==> config.mk <==
export PLATFORM = ihp-sg13g2
export DESIGN_NAME = biquad8_coeff_loader
export DESIGN_NICKNAME = d
export VERILOG_FILES = /design/src/rtl/biquad8_pkg.sv /design/src/rtl/wb_single_write.sv /design/src/rtl/biquad8_coeff_loader.sv
export SDC_FILE = /design/constraint.sdc
export NUM_CORES = 1
export LEC_CHECK = 0
export ABC_CLOCK_PERIOD_IN_PS = 1300
export BUFFER_PORTS_ARGS = -buffer_cell sg13g2_buf_1
export CAP_MARGIN = 20
export CELL_PAD_IN_SITES_DETAIL_PLACEMENT = 0
export CELL_PAD_IN_SITES_GLOBAL_PLACEMENT = 1
export CORE_MARGIN = 35
export CORE_UTILIZATION = 38
export DETAILED_ROUTE_END_ITERATION = 7
export GPL_TIMING_DRIVEN = 0
export PLACE_DENSITY = 0.78
export SLEW_MARGIN = 20
export SYNTH_ARGS = -nofsm -noshare
export SYNTH_HDL_FRONTEND = slang
export SYNTH_SLANG_ARGS = --single-unit
==> constraint.sdc <==
create_clock -name wb_clk_i -period 1.3 [get_ports wb_clk_i]
set_clock_uncertainty 0.05 [all_clocks]
set_input_delay 0.13 -clock wb_clk_i [delete_from_list [all_inputs] [get_ports wb_clk_i]]
set_output_delay 0.13 -clock wb_clk_i [all_outputs]
set_load 0.02 [all_outputs]
==> src/rtl/biquad8_pkg.sv <==
// biquad8_pkg: register map, loader FSM states and coefficient width shared by the loader
package biquad8_pkg;
    localparam int COEFF_W = 18;
    localparam int NSEG = 5;
    localparam logic [6:0] ADR_UPDATE = 7'h00;
    localparam logic [6:0] ADR_FIR = 7'h04;
    localparam logic [6:0] ADR_F = 7'h10;
    localparam logic [6:0] ADR_G = 7'h14;
    localparam logic [6:0] ADR_FX = 7'h18;
    localparam logic [6:0] ADR_GX = 7'h1C;
    typedef enum logic [2:0] {IDLE, SEG_SEL, WAIT_DATA, WRITE, UPDATE, DONE, ERROR} state_t;
    function automatic logic [6:0] seg_adr(input logic [2:0] s);
        return s == 3'd0 ? ADR_FIR : s == 3'd1 ? ADR_F : s == 3'd2 ? ADR_G : s == 3'd3 ? ADR_FX : ADR_GX;
    endfunction
endpackage

==> src/rtl/wb_single_write.sv <==
// wb_single_write: one WISHBONE write with rty reissue and no-response timeout, reports ok/fail
module wb_single_write #(
    parameter int MAX_RETRY = 3,
    parameter int TIMEOUT = 255
) (
    input  logic        wb_clk_i,
    input  logic        wb_rst_i,
    input  logic        go,
    input  logic [6:0]  adr,
    input  logic [31:0] dat,
    input  logic        ack,
    input  logic        err,
    input  logic        rty,
    output logic        cyc,
    output logic        stb,
    output logic        we,
    output logic [6:0]  adr_o,
    output logic [31:0] dat_o,
    output logic [3:0]  sel,
    output logic        ok,
    output logic        fail
);
    localparam int RW = $clog2(MAX_RETRY + 2);
    localparam logic [RW-1:0] RMAX = RW'(MAX_RETRY);
    localparam logic [7:0] TLAST = 8'(TIMEOUT - 1);
    logic cyc_q, rpend;
    logic [RW-1:0] rcnt;
    logic [7:0] tcnt;
    logic [6:0] adr_q;
    logic [31:0] dat_q;
    assign ok = cyc_q & ack & ~err & ~rty;
    assign fail = cyc_q & (err | (rty & rcnt == RMAX) | (~ack & ~rty & tcnt == TLAST));
    assign cyc = cyc_q;
    assign stb = cyc_q;
    assign we = cyc_q;
    assign sel = {4{cyc_q}};
    assign adr_o = adr_q;
    assign dat_o = dat_q;
    always_ff @(posedge wb_clk_i or posedge wb_rst_i) begin
        if (wb_rst_i) begin
            cyc_q <= 1'b0;
            rpend <= 1'b0;
            rcnt <= '0;
            tcnt <= '0;
            adr_q <= '0;
            dat_q <= '0;
        end else if (go) begin
            cyc_q <= 1'b1;
            rcnt <= '0;
            tcnt <= '0;
            adr_q <= adr;
            dat_q <= dat;
        end else if (rpend) begin
            cyc_q <= 1'b1;
            rpend <= 1'b0;
        end else if (cyc_q) begin
            if (ok | fail) begin
                cyc_q <= 1'b0;
            end else if (rty) begin
                cyc_q <= 1'b0;
                rpend <= 1'b1;
                rcnt <= rcnt + 1'b1;
                tcnt <= '0;
            end else begin
                tcnt <= tcnt + 8'd1;
            end
        end
    end
endmodule

==> src/rtl/biquad8_coeff_loader.sv <==
// biquad8_coeff_loader: streams coefficients into the biquad8 register segments, then triggers the update
module biquad8_coeff_loader
    import biquad8_pkg::*;
#(
    parameter int NFIR = 8,
    parameter int NF = 4,
    parameter int NG = 4,
    parameter int NFX = 4,
    parameter int NGX = 4,
    parameter int UPDATE_EN = 1,
    parameter int MAX_RETRY = 3,
    parameter int TIMEOUT = 255
) (
    input  logic               wb_clk_i,
    input  logic               wb_rst_i,
    input  logic               start_i,
    output logic               busy_o,
    output logic               done_o,
    output logic               err_o,
    input  logic [COEFF_W-1:0] s_dat_i,
    input  logic               s_valid_i,
    output logic               s_ready_o,
    output logic               wb_cyc_o,
    output logic               wb_stb_o,
    output logic               wb_we_o,
    output logic [6:0]         wb_adr_o,
    output logic [31:0]        wb_dat_o,
    output logic [3:0]         wb_sel_o,
    input  logic               wb_ack_i,
    input  logic               wb_err_i,
    input  logic               wb_rty_i,
    input  logic [31:0]        wb_dat_i
);
    state_t state, nxt;
    logic [2:0] seg;
    logic [7:0] wcnt, seg_n;
    logic go, ok, fail;
    logic [6:0] go_adr;
    logic [31:0] go_dat;
    logic unused_dat;
    assign unused_dat = ^wb_dat_i;
    assign busy_o = state != IDLE;
    assign done_o = state == DONE;
    assign s_ready_o = state == WAIT_DATA;
    assign seg_n = seg == 3'd0 ? 8'(NFIR) : seg == 3'd1 ? 8'(NF) : seg == 3'd2 ? 8'(NG) :
                   seg == 3'd3 ? 8'(NFX) : 8'(NGX);
    always_comb begin
        nxt = state;
        go = 1'b0;
        go_adr = seg_adr(seg);
        go_dat = {{(32-COEFF_W){1'b0}}, s_dat_i};
        case (state)
            IDLE: nxt = start_i ? SEG_SEL : IDLE;
            SEG_SEL: nxt = seg == 3'(NSEG) ? (UPDATE_EN != 0 ? UPDATE : DONE) : seg_n != 8'd0 ? WAIT_DATA : SEG_SEL;
            WAIT_DATA: begin
                go = s_valid_i;
                nxt = s_valid_i ? WRITE : WAIT_DATA;
            end
            WRITE: nxt = fail ? ERROR : !ok ? WRITE : seg == 3'(NSEG) ? DONE : wcnt == 8'd1 ? SEG_SEL : WAIT_DATA;
            UPDATE: begin
                go = 1'b1;
                go_adr = ADR_UPDATE;
                go_dat = 32'h1;
                nxt = WRITE;
            end
            default: nxt = IDLE;
        endcase
    end
    always_ff @(posedge wb_clk_i or posedge wb_rst_i) begin
        if (wb_rst_i) begin
            state <= IDLE;
            seg <= '0;
            wcnt <= '0;
            err_o <= 1'b0;
        end else begin
            state <= nxt;
            if (state == IDLE && start_i) begin
                seg <= '0;
                err_o <= 1'b0;
            end
            // empty segments advance here without issuing any bus cycle
            if (state == SEG_SEL && seg != 3'(NSEG)) begin
                if (seg_n == 8'd0) seg <= seg + 3'd1;
                else wcnt <= seg_n;
            end
            if (state == WRITE && ok && seg != 3'(NSEG)) begin
                wcnt <= wcnt - 8'd1;
                if (wcnt == 8'd1) seg <= seg + 3'd1;
            end
            if (nxt == ERROR) err_o <= 1'b1;
        end
    end
    wb_single_write #(.MAX_RETRY(MAX_RETRY), .TIMEOUT(TIMEOUT)) u_wr (
        .wb_clk_i(wb_clk_i),
        .wb_rst_i(wb_rst_i),
        .go(go),
        .adr(go_adr),
        .dat(go_dat),
        .ack(wb_ack_i),
        .err(wb_err_i),
        .rty(wb_rty_i),
        .cyc(wb_cyc_o),
        .stb(wb_stb_o),
        .we(wb_we_o),
        .adr_o(wb_adr_o),
        .dat_o(wb_dat_o),
        .sel(wb_sel_o),
        .ok(ok),
        .fail(fail)
    );
endmodule

==> out/metrics.cfg, run 1 <==
[outcome]
outcome=complete, no violations

[setup_path]
max_stage_delay_ns=0.21
path_buf_inv=1
cp_max_fo=8
crit_required_ns=1.37
cp_top_family=simple AND/OR/NAND/NOR gates
arrival_ns=1.30
worstPathCellList=nor2b_2 > nand2_2 > buf_2 > or2_1 > nor4_2 > mux2_1
end_kind=flop
crit_type=reg2reg
crit_slowest_cell=dfrbpq_2
start_kind=flop

[clocking]
cts_buffers=9
clkLatencyLatePin_ns=0.24
cts_buffer_depth=2
clk_pin_slew_ns=0.05
cts_max_level=3
cts_tree=done
clock_sinks=49
cts_root_buffer=buf_4

[final_layout]
final_design_area_no_fill_mm2=0.00578
finalNonFillerCells=426
fillers=719
final_common_cell=buf_1
finalCoreUtilization_pct=49.3
diodes=0
regArea_mm2=0.00241
syn2layout_area_growth_pct=23.5
layout_common_cells=buf_1 (115), dfrbpq_1 (45), inv_1 (42)
multiInputGateArea_mm2=0.00185
nets=478
drive_gt1_share_pct=8.69

[sta]
fin_crit_ns=1.23
relSlewSlack_pct=86.3
drv_fanout=0
worst_slew_pin_slew_ns=0.344
final_hold_viol_count=0
fmax_mhz=813
report.final.slew_viol_count=0
finalSetupViolCount=0
finalCritPeriodShare_pct=94.6
grt_setup_unrepaired=true

[synthesis]
yosys_warnings=1
postSynthAreaPerCell_um2=15.8
yosys_most_used_dff=dfrbpq_1
yosysUniqueCellTypes=32
netlist_instances=297
yosys_register_bits=49
ys_seq_area_share_pct=51.3
synthesis.area_mm2=0.00468

[floorplan]
die_area_mm2=0.0328
start_util_pct=39.9
chipWidth_um=181
io_pins=107
core_mm2=0.0117
die_h_um=181
rows=28
n_tap_cell=0

[hold_path]
hp-class=in2reg

[drt]
wl_um=11000
wl_per_cell_um=25.9
ant_nets=0
drc=0
drt-vias-per-instance=5.50
drtIter0Drc=133
vias=2341
drt-pass1-iter-count=4

[global_route]
grt_pass1_vias=2460
grt.total_usage_pct=4.42
gr-total-overflow=0
antenna_found_initial=0
grt_max_degree=9
grt_first_pass_wirelength_um=16500

[placed_design]
dp_hpwl_um=8730
io_buffers=55
place_congestion=0.558
dpl.cell_count=390
post_dp_cell_area_mm2=0.00536

[power]
leakage_nw=392
powerDensity_mw_per_mm2=918
max-vdd-ir-drop_mv=9.24

[run]
drv_cap=0

==> report_power, final <==
group / internal (mW) / total, mW / switching, mW
logic: 0.689 / 1.76 / 1.07
registers: 2.72 / 2.93 / 0.207
clock network: 0.272 / 0.624 / 0.352
total: 3.68 / 5.31 / 1.63
==> what timing repair did <==
item / CTS / global route
gates cloned: 0 / 0
hold endpoints to repair: 1 / 3
setup endpoints to repair: 17 / 30
resized for setup: 8 / 12
hold buffers: 1 / 3
setup buffers: 5 / 11
pin swaps: 2 / 9
==> synth_stat cells, drive strengths merged, types with 5 or more instances <==
library cell,instances,share of area [%]
a21o,5,1.4
a21oi,15,2.9
a22oi,23,5.3
and2,8,1.6
and3,6,1.6
buf,33,5.8
dfrbpq,49,51
inv,35,4.1
nand2,20,3.2
nand2b,6,1.2
nand3,9,1.7
nand4,7,1.6
nor2,16,2.6
nor2b,6,1.3
nor3,12,2.6
nor4,5,1.6
o21ai,20,3.9
==> worst paths after layout <==
check,slack (ns),to,cells after the start,start
setup / recovery,0.07,seg[2]$_DFF_PP0_,6,state[0]$_DFF_PP0_
hold / removal,0.01,u_wr.dat_o[16]$_DFFE_PP0P_,3,s_dat_i[16]
setup reg to reg,0.07,seg[2]$_DFF_PP0_,6,state[0]$_DFF_PP0_
hold reg to reg,0.23,u_wr.rcnt[2]$_DFFE_PP0P_,1,u_wr.rcnt[2]$_DFFE_PP0P_
max in group asynchronous,0.64,wcnt[4]$_DFFE_PP0P_,4,wb_rst_i
min in group asynchronous,0.24,u_wr.rpend$_DFFE_PP0N_,3,wb_rst_i
==> routing by layer <==
layer	wire [µm]	track usage, %
Metal2	5580	10.1
Metal3	5350	7.81
Metal4	107	0
Metal5	0	0
==> layout make-up <==
type,count,share of cell area (%)
clock inverter,7,0.659
tie,18,2.26
multi-input combinational,179,31.9
inverter,35,3.29
clock buffer,9,2.26
timing repair buffer,96,13.3
sequential,49,41.6
buffer,33,4.71
==> stage by stage <==
stage	worst slack, ns	power, mW	hold slack (ns)	setup TNS (ns)
floorplan	0.0552	3.99	0.177	0
global route	-0.0153	5.62	0.00185	-0.0237
detailed placement	-0.323	4.61	0.224	-2.60
CTS	0.00155	5.26	0.00127	0
global placement	-0.351	4.52	0.225	-16.62
finish	0.0702	5.31	0.0129	0
==> kinds of logic after synthesis <==
kind of cell              after synthesis  synth area share [%]
muxes                                   4                  1.55
and+or+nand+nor                       107                  22.1
AOI/OAI and AO/OA                      66                  14.4
buffers and inverters                  68                  9.89
DFF                                    49                  51.3
other                                   1                 0.155
xor gates and xnor gates                2                 0.620
==> state kept, by name, summed over array words and instances (netlist names) <==
signal	count
u_wr.dat_o	18
u_wr.tcnt	8
wcnt	8
seg	3
state	3
u_wr.adr_o	3
u_wr.rcnt	3
err_o	1
u_wr.cyc	1
u_wr.rpend	1
==> worst reg2reg max path, stage delays in order, from the launching register on <==
cell and delay (ns):
dfrbpq_2 0.21, nor2b_2 0.14, nand2_2 0.07, buf_2 0.13, or2_1 0.17, nor4_2 0.15
mux2_1 0.19
No activity file was read; power rests on OpenSTA's default activity.
==> inputs of run 2 (changes only) <==
--- a/config.mk
+++ b/config.mk
@@ -5,6 +5,7 @@
 export SDC_FILE = /design/constraint.sdc
 export NUM_CORES = 1
 export LEC_CHECK = 0
+export ABC_AREA = 1
 export ABC_CLOCK_PERIOD_IN_PS = 1300
 export BUFFER_PORTS_ARGS = -buffer_cell sg13g2_buf_1
 export CAP_MARGIN = 20
@@ -14,7 +15,7 @@
 export CORE_UTILIZATION = 38
 export DETAILED_ROUTE_END_ITERATION = 7
 export GPL_TIMING_DRIVEN = 0
-export PLACE_DENSITY = 0.78
+export PLACE_DENSITY = 0.79
 export SLEW_MARGIN = 20
 export SYNTH_ARGS = -nofsm -noshare
 export SYNTH_HDL_FRONTEND = slang
==> run 2 against run 1 <==
Synthesized cell count rose by 10%. Setup slack worse by 0.020 ns. Hold slack better by 0.0079 ns. Highest routed layer unchanged.
==> out/metrics.cfg, run 2 <==
[final_layout]
layout_common_cells=buf_1 (112), nand2_1 (61), inv_1 (55)  ; was buf_1 (115), dfrbpq_1 (45), inv_1 (42)
multiInputGateArea_mm2=0.00176  ; was 0.00185 mm²
nets=522  ; was 478
diodes=0  ; unchanged
regArea_mm2=0.00241  ; about the same
largest_reg_flops=18  ; unchanged
syn2layout_area_growth_pct=30.2  ; was 23.5%
finalCoreUtilization_pct=51.8  ; was 49.3%
final_common_cell=buf_1  ; unchanged
fillers=698  ; was 719
drive_gt1_share_pct=10.0  ; was 8.69%

[drt]
drt-pass1-iter-count=4  ; unchanged
drt-vias-per-instance=5.09  ; was 5.50
drtIter0Drc=77  ; was 133
ant_nets=0  ; unchanged
drc=0  ; unchanged
route.metal4.wl_um=183  ; was 107 µm
wl_metal3_um=5550  ; was 5350 µm
wl_metal2_um=5330  ; was 5580 µm
vias=2390  ; was 2,341
wl_um=11100  ; was 11,000 µm
wl_per_cell_um=23.5  ; was 25.9 µm

[power]
max-vdd-ir-drop_mv=26.9  ; was 9.24 mV
powerDensity_mw_per_mm2=895  ; was 918 mW/mm²
leakage_nw=379  ; was 392 nW
power.total_mw=5.42  ; was 5.31 mW

[sta]
setup_slack_ns=0.0502  ; was 0.0702 ns
hold_slack_ns=0.0208  ; was 0.0129 ns
drv_fanout=0  ; unchanged
finalCritPeriodShare_pct=96.1  ; was 94.6%
worst_slew_pin_slew_ns=0.254  ; was 0.344 ns
grt_setup_unrepaired=true  ; unchanged
fin_crit_ns=1.25  ; was 1.23 ns
tns_ns=0  ; unchanged
report.final.slew_viol_count=0  ; unchanged
relSlewSlack_pct=89.9  ; was 86.3%
final_hold_viol_count=0  ; unchanged
finalSetupViolCount=0  ; unchanged
fmax_mhz=800  ; was 813 MHz

[setup_path]
r2r-end=u_wr.tcnt[6]$_DFFE_PP0P_  ; was seg[2]$_DFF_PP0_
arrival_ns=1.32  ; was 1.30 ns
r2r_cells=12  ; was 6
crit_required_ns=1.37  ; about the same
r2r_slack_ns=0.05  ; was 0.07 ns
r2r-start=state[1]$_DFF_PP0_  ; was state[0]$_DFF_PP0_
start_kind=flop  ; unchanged
crit_type=reg2reg  ; unchanged
end_kind=flop  ; unchanged
cp_max_fo=8  ; unchanged

[synthesis]
yosys_most_used_dff=dfrbpq_1  ; unchanged
synth.most_common_cell=nand2_1  ; was dfrbpq_1
ys_seq_area_share_pct=51.7  ; was 51.3%
yosys.area.top_type=dfrbpq_1  ; unchanged
yosys_register_bits=49  ; unchanged
netlist_instances=327  ; was 297
postSynthAreaPerCell_um2=14.2  ; was 15.8 µm²
synth_top_area_share_pct=51.7  ; was 51.3%
yosysUniqueCellTypes=27  ; was 32
synth_area_leaders=dfrbpq_1 (52%), nand2_1 (10%), o21ai_1 (6.4%)  ; was dfrbpq_1 (51%), a22oi_1 (5.3%), buf_1 (4.8%)
synthesis.area_mm2=0.00465  ; was 0.00468 mm²
yosys_warnings=1  ; unchanged
ys_top_cells_by_count=nand2_1 (64), inv_1 (50), dfrbpq_1 (49)  ; was dfrbpq_1 (49), inv_1 (35), buf_1 (31)

[global_route]
grt_pass1_vias=2471  ; was 2,460
grt.total_usage_pct=4.45  ; was 4.42%
antenna_found_initial=0  ; unchanged
grt_max_degree=9  ; unchanged
gr-total-overflow=0  ; unchanged
grt_first_pass_wirelength_um=16300  ; was 16,500 µm

[hold_path]
hold_path_end=u_wr.dat_o[11]$_DFFE_PP0P_  ; was u_wr.dat_o[16]$_DFFE_PP0P_
hold_start=s_dat_i[11]  ; was s_dat_i[16]
hold_depth=3  ; unchanged
hp-class=in2reg  ; unchanged

[clocking]
cts_root_buffer=buf_4  ; unchanged
cts_buffers=9  ; unchanged
cts_tree=done  ; unchanged
clk_pin_slew_ns=0.05  ; about the same
clkLatencyLatePin_ns=0.24  ; about the same
clock_sinks=49  ; unchanged
cts_buffer_depth=2  ; unchanged
cts_max_level=3  ; unchanged

[outcome]
outcome=complete, no violations  ; unchanged

[placed_design]
pre_cts_ws_ns=-0.296  ; was -0.323 ns
dp_hpwl_um=8500  ; was 8730 µm
place_congestion=0.564  ; was 0.558
io_buffers=56  ; was 55

[floorplan]
core_mm2=0.0117  ; about the same
die_area_mm2=0.0326  ; was 0.0328 mm²
io_pins=107  ; unchanged
rows=28  ; unchanged
chipWidth_um=181  ; about the same
die_h_um=181  ; about the same
start_util_pct=39.8  ; was 39.9%
n_tap_cell=0  ; unchanged

[run]
drv_cap=0  ; unchanged

## run 2: cell types whose count changed in the layout (fill, tap and decap cells not counted), sizes merged, moves of 5 or more
cell,before,now
a22oi,23,3
o21ai,20,33
nand3,9,15
and3,6,0
and2,8,1
nand2,20,67
nor4,5,0
nor2,16,23
dlygate4sd3,4,17
inv,42,60
a21oi,15,8
## run 2: worst max path at each step
stage | from | endpoint | slack [ns] | cells past startpoint
2_1_floorplan | u_wr.cyc$_DFF_PP0_ | wcnt[7]$_DFFE_PP0P_ | 0.04 | 7
3_3_place_gp | wb_rst_i | state[0]$_DFF_PP0_ | -0.39 | 2
3_5_place_dp | state[1]$_DFF_PP0_ | u_wr.adr_o[4]$_DFFE_PP0P_ | -0.30 | 10
4_1_cts | state[2]$_DFF_PP0_ | wcnt[7]$_DFFE_PP0P_ | 0.0006 | 9
5_1_grt | u_wr.tcnt[0]$_DFFE_PP0P_ | u_wr.tcnt[5]$_DFFE_PP0P_ | -0.04 | 11
6_report | state[1]$_DFF_PP0_ | u_wr.tcnt[6]$_DFFE_PP0P_ | 0.05 | 12
## run 2: per-stage QoR
stage                     cell area (µm²)  std cells
after CTS                            5790        455
after global routing                 6050        470
after detailed placement             5300        416
after global placement               5180        400
after floorplan                      4780        344
final                                6050        470
## run 2: repair_timing
action | CTS | global route
hold buffers | 13 | 4
endpoints found under the setup margin | 42 | 33
resized for setup | 14 | 17
endpoints found under the hold margin | 13 | 4
pin swaps | 7 | 7
setup buffers | 10 | 11
## run 2: layout make-up
cell class	instances	area share, %
plain buffers	30	3.96
clock buffers	9	2.16
clock inverters	7	0.630
inverters	53	4.98
multi-input cells	194	29.1
flip-flops and latches	49	39.9
tie cells	18	2.16
repair buffers	110	17.2
## run 2: worst max-delay path, stage by stage (launching register included)
cell,delay (ns)
dfrbpq_2,0.20
inv_2,0.05
nor3_2,0.05
nand2_2,0.04
inv_1,0.05
nor2_2,0.12
buf_8,0.11
buf_8,0.07
nand2_2,0.12
buf_1,0.10
nor2_1,0.06
nand2_1,0.06
o21ai_1,0.04
## run 2: logic make-up after synthesis
| kind of cell | count (synthesis) | synth area share, % |
|---|---|---|
| XOR/XNOR | 8 | 2.50 |
| flip-flops | 49 | 51.7 |
| other | 1 | 0.156 |
| AO/OA/AOI/OAI | 46 | 9.25 |
| AND/OR/NAND/NOR | 140 | 25.2 |
| buffers and inverters | 83 | 11.2 |
## run 2: where the power goes
group          internal (mW)  switching, mW  total [mW]
logic                  0.741           1.14        1.88
clock network          0.272          0.355       0.627
registers               2.71          0.197        2.91
## run 2: per-layer routing
metal / vias up / share of wire, % / global-route usage, %
Metal1: 1306 / - / -
Metal3: 32 / 50 / 8.17
Metal4: 0 / 1.7 / 0
Metal5: - / 0 / 0
Metal2: 1052 / 48 / 9.78
==> inputs of run 3 (changes only) <==
--- a/config.mk
+++ b/config.mk
@@ -6,7 +6,7 @@
 export NUM_CORES = 1
 export LEC_CHECK = 0
 export ABC_AREA = 1
-export ABC_CLOCK_PERIOD_IN_PS = 1300
+export ABC_CLOCK_PERIOD_IN_PS = 1230
 export BUFFER_PORTS_ARGS = -buffer_cell sg13g2_buf_1
 export CAP_MARGIN = 20
 export CELL_PAD_IN_SITES_DETAIL_PLACEMENT = 0
==> constraint.sdc (replaced) <==
create_clock -name wb_clk_i -period 1.23 [get_ports wb_clk_i]
set_clock_uncertainty 0.05 [all_clocks]
set_input_delay 0.123 -clock wb_clk_i [delete_from_list [all_inputs] [get_ports wb_clk_i]]
set_output_delay 0.123 -clock wb_clk_i [all_outputs]
set_load 0.02 [all_outputs]
==> run 3 against run 2 <==
Clock power rose by 6.1%. Sequential power rose by 5%. Register-to-register slack barely moved. Combinational power rose by 16%. Count of clock-buffer cells in the layout did not move. First-iteration DRC count fell by 27%. Cell area rose by 1.6%. Power rose by 9.2%. Die area did not move. Critical endpoint is now u_wr.tcnt[1]$_DFFE_PP0P_. Largest cell class unchanged.
==> out/metrics.cfg, run 3 (synthesized netlist as in run 2, its figures left out) <==
[clocking]
cts_max_level=3  ; unchanged
cts_root_buffer=buf_4  ; unchanged
cts_buffer_depth=2  ; unchanged
clkLatencyLatePin_ns=0.23  ; was 0.24 ns
cts_buffers=9  ; unchanged
cts_tree=done  ; unchanged
clock_sinks=49  ; unchanged
clk_pin_slew_ns=0.05  ; about the same

[sta]
finalCritPeriodShare_pct=96.9  ; was 96.1%
fin_crit_ns=1.19  ; was 1.25 ns
hold_slack_ns=0.0110  ; was 0.0208 ns
grt_setup_unrepaired=true  ; unchanged
final_hold_viol_count=0  ; unchanged
report.final.slew_viol_count=0  ; unchanged
drv_fanout=0  ; unchanged
fmax_mhz=839  ; was 800 MHz
relSlewSlack_pct=89.9  ; about the same
finalSetupViolCount=0  ; unchanged
tns_ns=0  ; unchanged
worst_slew_pin_slew_ns=0.254  ; about the same
setup_slack_ns=0.0386  ; was 0.0502 ns

[setup_path]
r2r-end=u_wr.tcnt[1]$_DFFE_PP0P_  ; was u_wr.tcnt[6]$_DFFE_PP0P_
cp_max_fo=8  ; unchanged
r2r-start=u_wr.cyc$_DFF_PP0_  ; was state[1]$_DFF_PP0_
crit_required_ns=1.28  ; was 1.37 ns
end_kind=flop  ; unchanged
arrival_ns=1.24  ; was 1.32 ns
r2r_cells=9  ; was 12
r2r_slack_ns=0.04  ; was 0.05 ns
crit_type=reg2reg  ; unchanged
start_kind=flop  ; unchanged

[final_layout]
multiInputGateArea_mm2=0.00181  ; was 0.00176 mm²
layout_common_cells=buf_1 (120), nand2_1 (58), inv_1 (50)  ; was buf_1 (112), nand2_1 (61), inv_1 (55)
final_common_cell=buf_1  ; unchanged
finalNonFillerCells=475  ; was 470
fillers=687  ; was 698
syn2layout_area_growth_pct=32.3  ; was 30.2%
drive_gt1_share_pct=15.2  ; was 10.0%
nets=527  ; was 522
largest_reg_flops=18  ; unchanged
regArea_mm2=0.00242  ; was 0.00241 mm²
diodes=0  ; unchanged
finalCoreUtilization_pct=52.6  ; was 51.8%

[global_route]
grt_max_degree=9  ; unchanged
grt_pass1_vias=2494  ; was 2,471
antenna_found_initial=0  ; unchanged
grt.total_usage_pct=4.59  ; was 4.45%
gr-total-overflow=0  ; unchanged
grt_first_pass_wirelength_um=16900  ; was 16,300 µm

[floorplan]
die_h_um=181  ; unchanged
core_mm2=0.0117  ; unchanged
die_area_mm2=0.0326  ; unchanged
rows=28  ; unchanged
chipWidth_um=181  ; unchanged
start_util_pct=39.8  ; unchanged
n_tap_cell=0  ; unchanged
io_pins=107  ; unchanged

[drt]
wl_um=11300  ; was 11,100 µm
ant_nets=0  ; unchanged
drtIter0Drc=56  ; was 77
drt-pass1-iter-count=4  ; unchanged
vias=2399  ; was 2,390
wl_per_cell_um=23.8  ; was 23.5 µm
drc=0  ; unchanged
drt-vias-per-instance=5.05  ; was 5.09

[power]
p_sw_mw=1.86  ; was 1.69 mW
internal_power_mw=4.06  ; was 3.73 mW
clkPwrFrac_pct=11.2  ; was 11.6%
sw_frac_of_total_pct=31.4  ; was 31.2%
seq_power_share_pct=51.9  ; was 53.7%
combinationalPowerShare_pct=36.9  ; was 34.7%
max-vdd-ir-drop_mv=12.1  ; was 26.9 mV
powerDensity_mw_per_mm2=963  ; was 895 mW/mm²
leakage_nw=375  ; was 379 nW

[placed_design]
io_buffers=56  ; unchanged
dpl.cell_count=416  ; unchanged
pre_cts_ws_ns=-0.393  ; was -0.296 ns
place_congestion=0.547  ; was 0.564
dp_hpwl_um=8770  ; was 8500 µm

[hold_path]
hold_path_end=u_wr.dat_o[15]$_DFFE_PP0P_  ; was u_wr.dat_o[11]$_DFFE_PP0P_
hold_depth=3  ; unchanged
hp-class=in2reg  ; unchanged
hold_start=s_dat_i[15]  ; was s_dat_i[11]

[run]
drv_cap=0  ; unchanged

[outcome]
outcome=complete, no violations  ; unchanged

[run 3: metal layers]
metal / wire, µm / track usage, %
Metal2: 5730 / 10.4
Metal3: 5480 / 8.17
Metal4: 96 / 0
Metal5: 0 / 0
[run 3: worst max path at each step]
stage                                      endpoint                     start  cells after the start
final                      u_wr.tcnt[1]$_DFFE_PP0P_        u_wr.cyc$_DFF_PP0_                      9
after global routing       u_wr.tcnt[1]$_DFFE_PP0P_  u_wr.tcnt[3]$_DFFE_PP0P_                     10
after CTS                 u_wr.adr_o[4]$_DFFE_PP0P_        state[1]$_DFF_PP0_                     10
after detailed placement  u_wr.dat_o[1]$_DFFE_PP0P_        state[1]$_DFF_PP0_                     11
after global placement          wcnt[2]$_DFFE_PP0P_                  wb_ack_i                      9
after floorplan                 wcnt[7]$_DFFE_PP0P_        u_wr.cyc$_DFF_PP0_                      7
[run 3: critical path, stage by stage, from the launching register on]
cell and delay, ns:
dfrbpq_2 0.21, buf_8 0.08, nand3_1 0.11, buf_1 0.11
buf_2 0.08, nand3_1 0.06, nand2_2 0.08, buf_8 0.09
buf_16 0.07, o21ai_1 0.10
[run 3: stage by stage]
stage | cell area [µm²] | power (mW)
2_1_floorplan | 4780 | 4.21
3_3_place_gp | 5190 | 4.78
3_5_place_dp | 5300 | 4.87
4_1_cts | 5840 | 5.68
5_1_grt | 6150 | 6.27
6_report | 6150 | 5.92
[run 3: power groups by stage]
stage               Sequential, mW  Combinational, mW  Clock, mW
floorplan                     3.25              0.965          0
global placement              3.09               1.69          0
detailed placement            3.08               1.79          0
CTS                           3.06               1.95      0.673
global route                  3.10               2.43      0.737
finish                        3.07               2.18      0.665
[run 3: timing repair]
action | CTS | global route
endpoints found under the setup margin | 44 | 36
pin swaps | 7 | 13
hold buffers | 9 | 2
resized for setup | 23 | 36
setup buffers | 19 | 15
endpoints found under the hold margin | 9 | 2
[run 3: cell type report]
| type | instances | share of cell area [%] |
|---|---|---|
| Clock buffer | 9 | 2.13 |
| Buffer | 29 | 3.75 |
| Tie cell | 18 | 2.13 |
| Sequential cell | 49 | 39.4 |
| Multi-Input combinational cell | 194 | 29.5 |
| Inverter | 53 | 5.17 |
| Timing Repair Buffer | 116 | 17.4 |
| Clock inverter | 7 | 0.620 |
